[config.mk]
export PLATFORM = asap7
export DESIGN_NAME = bcd_to_bin
export DESIGN_NICKNAME = d
export VERILOG_FILES = /design/src/rtl/bcd_to_bin.sv
export SDC_FILE = /design/constraint.sdc
export NUM_CORES = 1
export LEC_CHECK = 0
export ABC_AREA = 0
export BUFFER_PORTS_ARGS = -buffer_cell BUFx2_ASAP7_75t_R
export CORE_MARGIN = 2
export CORE_UTILIZATION = 59
export CORNER = BC
export CTS_CLUSTER_DIAMETER = 50
export DETAILED_ROUTE_END_ITERATION = 10
export GPL_ROUTABILITY_DRIVEN = 0
export PLACE_DENSITY_LB_ADDON = 0.2
export SLEW_MARGIN = 20
export SYNTH_ARGS = -nofsm -noshare
export SYNTH_HDL_FRONTEND = slang
export SYNTH_SLANG_ARGS = --single-unit
[constraint.sdc]
# times in ps, capacitances in fF
create_clock -name clk -period 180 [get_ports clk]
set_input_delay 9 -clock clk [delete_from_list [all_inputs] [get_ports clk]]
set_output_delay 9 -clock clk [all_outputs]
set_load 0.5 [all_outputs]
[src/rtl/bcd_to_bin.sv]
// Sequential BCD-to-binary converter using reverse double dabble.
// Start/busy/done handshake; an illegal input digit is reported through err.
module bcd_to_bin #(
    parameter int DIGITS = 4,
    parameter int BIN_W  = 14
) (
    input  logic                  clk,
    input  logic                  rst_n,
    input  logic                  start,
    input  logic [4*DIGITS-1:0]   bcd_in,
    output logic [BIN_W-1:0]      bin_out,
    output logic                  busy,
    output logic                  done,
    output logic                  err
);

    localparam int BCD_W = 4 * DIGITS;
    localparam int CNT_W = $clog2(BIN_W + 1);

    typedef enum logic [1:0] {IDLE, SHIFT, ADJ, DONE} state_t;

    state_t             state;
    logic [BCD_W-1:0]   bcd;
    logic [BIN_W-1:0]   bin;
    logic [CNT_W-1:0]   cnt;
    logic               bad;
    logic               in_bad;
    logic [BCD_W-1:0]   bcd_adj;

    always_comb begin
        in_bad = 1'b0;
        for (int i = 0; i < DIGITS; i++) begin
            if (bcd_in[4*i +: 4] > 4'd9) in_bad = 1'b1;
        end
    end

    // Undo the +3 correction of forward double dabble, independently per nibble.
    always_comb begin
        bcd_adj = bcd;
        for (int i = 0; i < DIGITS; i++) begin
            if (bcd[4*i +: 4] >= 4'd8) bcd_adj[4*i +: 4] = bcd[4*i +: 4] - 4'd3;
        end
    end

    // The illegal-digit flag is kept internally so err only moves on a done cycle.
    always_ff @(posedge clk or negedge rst_n) begin
        if (!rst_n) begin
            state   <= IDLE;
            bcd     <= '0;
            bin     <= '0;
            cnt     <= '0;
            bad     <= 1'b0;
            bin_out <= '0;
            busy    <= 1'b0;
            done    <= 1'b0;
            err     <= 1'b0;
        end else begin
            case (state)
                IDLE: begin
                    done <= 1'b0;
                    if (start) begin
                        bcd   <= bcd_in;
                        bin   <= '0;
                        cnt   <= '0;
                        busy  <= 1'b1;
                        bad   <= in_bad;
                        state <= in_bad ? DONE : SHIFT;
                    end
                end
                SHIFT: begin
                    {bcd, bin} <= {bcd, bin} >> 1;
                    cnt        <= cnt + CNT_W'(1);
                    state      <= ADJ;
                end
                ADJ: begin
                    bcd   <= bcd_adj;
                    state <= (cnt == CNT_W'(BIN_W)) ? DONE : SHIFT;
                end
                DONE: begin
                    bin_out <= bad ? '0 : bin;
                    err     <= bad;
                    done    <= 1'b1;
                    busy    <= 1'b0;
                    state   <= IDLE;
                end
                default: state <= IDLE;
            endcase
        end
    end

endmodule

* Yosys cells after proc, flatten, opt, wreduce, memory -nomap -nowiden
Index checks and enable logic that the tools add are counted.
Cells by class: add/subtract/negate cells 5, $lt $le $gt $ge 8, equal/unequal tests 9, mux-type cells 22, reductions and logical operators 11
Operator list (number):
- one-hot mux 16 bit (3 select lines) | 1
- 2-to-1 mux 14 bit | 2
- one-hot mux 14 bit (2 select lines) | 1
- 2-to-1 mux 4 bit | 5
- greater-or-equal comparator 4 bit, second input constant | 4
- > comparator 4 bit, second input constant | 4
- 2-to-1 mux 16 bit | 1
- subtractor 4 x 2 -> 4 bit, second input constant | 4
- AND reduction 3 bit | 4
- != test 2 bit, second input constant | 5
- one-hot mux 2 bit (4 select lines) | 1
- one-hot mux 4 bit (2 select lines) | 1
- 2-to-1 mux 2 bit | 3
- AND reduction 2 bit | 3
- 2-to-1 mux 1 bit | 5
- adder 4 x 1 -> 4 bit, second input constant | 1
- == test 2 bit, second input constant | 2
- == test 4 bit, second input constant | 1
- one-hot mux 1 bit (2 select lines) | 2
- nonzero test 2 bit | 2
- nonzero test 3 bit | 1
- == test 2 x 1 -> 1 bit, second input constant | 1
- logical NOT 2 bit | 1
Storage, ports and cells: register bits 54, input bits 19, output and inout port bits 17, logic and storage cells 67

* Logic depth before layout (Yosys ltp)
word-level depth 8, mapped depth 6, mapped depth without buffers 4

* Worst setup path before layout
OpenSTA, ideal clock, no wires.
path type flip-flop to flip-flop, from reg state[0], to reg cnt[2], setup time 14.6 ps, arrival time 144.3 ps, data required time 165.4 ps, slack 21.0 ps, stages on the path, launching flop included 6, path buffers 2, period minus slack after synthesis 159.0 ps, cell sequence DFFASRHQNx1 > BUFx6f > BUFx6f > OR4x1 > XOR2x2 > AND2x2
Between the ends: word-level cells in the longest chain between the ends 3, elaborated cells on any way between the ends 6, those cells by class eq/ne: 2; mux: 1; reduce/logical: 3
Ends and longest elaborated chain:
- start: declaration | RTL line 22 | state_t state;
- start signal: assignment | RTL line 67 | state <= in_bad ? DONE : SHIFT;
- start signal: assignment | RTL line 77 | state <= (cnt == CNT_W'(BIN_W)) ? DONE : SHIFT;
- == test 2 x 1 -> 1 bit or logical NOT 2 bit (tied branches) | RTL line 58 | case (state)
- nonzero test 2 bit (no source line) or != test 2 bit (tied branches)
- AND reduction 2 bit (no source line)
- end signal: assignment | RTL line 72 | cnt <= cnt + CNT_W'(1);
- end: declaration | RTL line 25 | logic [CNT_W-1:0] cnt;
Several ways; a longest one is shown, not always the timed one. A chain may end at the register's enable or synchronous reset.

* Worst setup path in the final report
from reg state[1], to reg bcd[2]
Between the ends: word-level cells in the longest chain between the ends 3, elaborated cells on any way between the ends 8, those cells by class eq/ne: 4; mux: 1; reduce/logical: 3
Ends and longest elaborated chain:
- == test 2 bit, or another cell as far along | RTL line 58
- != test 2 bit (no source line) or nonzero test 3 bit (tied branches)
- AND reduction 3 bit (no source line)
- end signal: assignment | RTL line 62 | bcd <= bcd_in;
- end signal: assignment | RTL line 71 | {bcd, bin} <= {bcd, bin} >> 1;
- end signal: assignment | RTL line 76 | bcd <= bcd_adj;
- end: declaration | RTL line 23 | logic [BCD_W-1:0] bcd;
Several ways; a longest one is shown, not always the timed one.

==> impl_metrics.env <==
export IMPL_core_area_um2=72.3
export IMPL_peakVddDrop_mv=14.1
export IMPL_drive_gt1_frac=0.332
export IMPL_synth_area_leaders="DFFASRHQNx1 45%, OAI22x1 6.5%, OAI21x1 6.0%"
export IMPL_cts_tree="done"
export IMPL_ys_ff_latch=54
export IMPL_m3_usage=0.140
export IMPL_worstSetupStartpointType="flip-flop"
export IMPL_worst_hold_path_type="in -> reg"
export IMPL_ant_nets=0
export IMPL_n_antenna_cell=0
export IMPL_clock_path_buffers=2
export IMPL_critical_path_endpoint_type="flip-flop"
export IMPL_top_usage_layer="M3"
export IMPL_wl_m4_um=97
export IMPL_num_vias=3293
export IMPL_port_buffers=35
export IMPL_grtUsagem2=0.136
export IMPL_grt_pass1_vias=3108
export IMPL_cp_cell_sequence="BUFx6f, AND2x4, NAND2x1, OA211x2, OAI22x1"
export IMPL_cts_sink_count=54
export IMPL_io_pins=36
export IMPL_crit_type="reg -> reg"
export IMPL_drv_cap=0
export IMPL_finalCritPeriodShare=0.959
export IMPL_finalWorstSetupSlack_ps=7.33
export IMPL_critPathSlowestCell="DFFASRHQNx1"
export IMPL_die_h_um=12.7
export IMPL_dieArea_um2=162
export IMPL_die_w_um=12.7
export IMPL_fin_area_um2=54.3
export IMPL_grt_usage=0.0645
export IMPL_max_slew_margin=0.777
export IMPL_placed_cells_incl_taps=449
export IMPL_area_growth_pct=20.5
export IMPL_fin_setup_tns_ps=0
export IMPL_clk_pin_slew_ps=37
export IMPL_vias_per_cell=6.85
export IMPL_clock_latency_ps=44
export IMPL_drt_initial_drc_count=129
export IMPL_cts_root_buf="BUFx2"
export IMPL_finClkSkew_ps=4.45
export IMPL_fin_crit_ps=173
export IMPL_yosysTopAreaCell="DFFASRHQNx1"
export IMPL_power_density_mw_per_mm2=46900
export IMPL_cpPeakStageDelay_ps=51
export IMPL_rsz0062_at_grt="false"
export IMPL_status="finished, final reports clean"
export IMPL_finalMaxSlewViolations=0
export IMPL_postPlaceCellArea_um2=51.5
export IMPL_m4_usage=0.0204
export IMPL_path_delay_family="flip-flops"
export IMPL_cts_buffers=5
export IMPL_grt_pass1_wl_mm=1.45
export IMPL_synth_top_area_frac=0.454
export IMPL_p_leak_uw=0.0249
export IMPL_postSynthAreaPerCell_um2=0.148
export IMPL_wirelength_m2_um=303
export IMPL_fin_cells=481
export IMPL_crit_buf_inv=1
export IMPL_grt_overflow_total=0
export IMPL_worstMarginPinSlew_ps=71.5
export IMPL_grt_max_degree=34
export IMPL_start_util=0.623
export IMPL_drc=0
export IMPL_fmax_ghz=5.79
export IMPL_cp_arrival_ps=206
export IMPL_place_ws_ps=4.78
export IMPL_wire_per_inst_um=1.81
export IMPL_rows=31
export IMPL_synth_cells=305
export IMPL_drtPass1Iterations=4
export IMPL_yosysWarnings=1
export IMPL_cp_data_required_time_ps=213
export IMPL_setup_viol=0
export IMPL_nets=437
export IMPL_m3_length_um=447
export IMPL_synth_cell_types=34
export IMPL_htree_num_levels=2
export IMPL_wirelength_um=870
export IMPL_worstPathMaxFanout=18
export IMPL_dp_hpwl_um=648
export IMPL_yosysSeqAreaShare=0.454
export IMPL_synth_area_um2=45.1
export IMPL_hold_viol_final=0
==> registers in the layout, indices dropped and copies added (netlist names) <==
name     count
done         1
busy         1
cnt          4
bad          1
err          1
bcd         16
bin_out     14
bin         14
state        2
==> per-stage QoR <==
stage	hold slack, ps	utilization	total power, µW
3_3_place_gp	21.7	0.713	2240
4_1_cts	0.778	0.749	2520
5_1_grt	0.800	0.751	2630
6_report	1.77	0.751	2550
3_5_place_dp	22.0	0.713	2250
2_1_floorplan	-7.90	-	2070
==> power breakdown <==
group	switching, µW	leakage (µW)	internal, µW
Sequential	203	0.00582	606
Clock	153	0.000516	73.1
Combinational	762	0.0186	748
==> kinds of logic (layout without fill, tap and decap cells) <==
| logic type | Yosys count | after routing | synth area share |
|---|---|---|---|
| compound gates | 104 | 104 | 0.277 |
| xor+xnor | 6 | 6 | 0.0213 |
| fa+ha+maj | 1 | 1 | 0.00291 |
| buf+inv | 57 | 118 | 0.0789 |
| flops | 54 | 54 | 0.454 |
| other cells | 1 | 54 | 0.000970 |
| simple gates | 82 | 82 | 0.165 |
==> metal layers <==
metal | up-vias | share of wire
M7 | - | 0
M6 | 0 | 0
M5 | 0 | 0.025
M4 | 21 | 0.11
M3 | 195 | 0.51
M2 | 1838 | 0.35
M1 | 1239 | -
==> synthesized netlist by cell type <==
cell type,n
AO22x1,1
OA211x2,15
AO21x1,11
NAND2x2,1
AO31x2,1
XNOR2x2,5
INVx3,3
AO21x2,1
XOR2x2,1
OR2x2,6
AO32x1,6
BUFx3,7
NOR2x2,1
OR5x1,1
AND2x4,1
AND3x1,7
AO221x1,6
OA21x2,17
AOI22x1,1
AND2x2,5
NAND2x1,27
AND4x1,2
INVx1,34
BUFx6f,4
NOR2x1,4
MAJx2,1
OAI22x1,20
BUFx2,9
DFFASRHQNx1,54
AOI21x1,2
OAI21x1,23
OR4x1,3
TIEHIx1,1
OR3x1,24
==> cell type report <==
| class | count | area [µm²] |
|---|---|---|
| Multi-Input combinational cell | 193 | 21.0 |
| Sequential cell | 54 | 20.5 |
| Fill cell | 364 | 18.0 |
| Timing Repair Buffer | 73 | 6.23 |
| Tie cell | 54 | 2.36 |
| Tap cell | 62 | 1.81 |
| Inverter | 37 | 1.71 |
| Clock buffer | 6 | 0.539 |
| Clock inverter | 2 | 0.190 |
==> repair_timing <==
action / CTS / global route
setup buffers: 5 / 1
gates resized for setup: 0 / 1
endpoints found under the hold margin: 38 / 0
hold buffers: 18 / 0
setup endpoints to repair: 7 / 9
cloned: 0 / 0
==> layout by cell type, fill, tap and decap left out, drive strengths merged <==
master and n:
AOI21 2, TIEHI 54, OR3 24, AO32 6, OR5 1, OR2 6, AO21 12, OR4 3
XNOR2 5, NAND2 28, AND2 6, OA21 17, AND4 2, DFFASRHQN 54, AO22 1, OAI21 23
AO31 1, OA211 15, AO221 6, NOR2 5, XOR2 1, OAI22 20, MAJ 1, INV 39
AOI22 1, BUF 79, AND3 7
==> worst paths after layout <==
path,start,end,slack [ps],cells past startpoint
hold reg to reg,busy,busy,39,1
setup / recovery,state[1],bcd[2],7,5
hold / removal,bcd_in[1],bcd[1],2,5
min in group asynchronous,rst_n,cnt[2],5,5
max in group asynchronous,rst_n,bcd[0],139,5
setup reg to reg,state[1],bcd[2],7,5
==> tightest hold or removal path: stages <==
cell and delay [ps]:
BUFx2 10, BUFx2 13, INVx1 5, AO221x1 17, OAI21x1 7
Note: power is estimated with default switching activity, not from simulation.
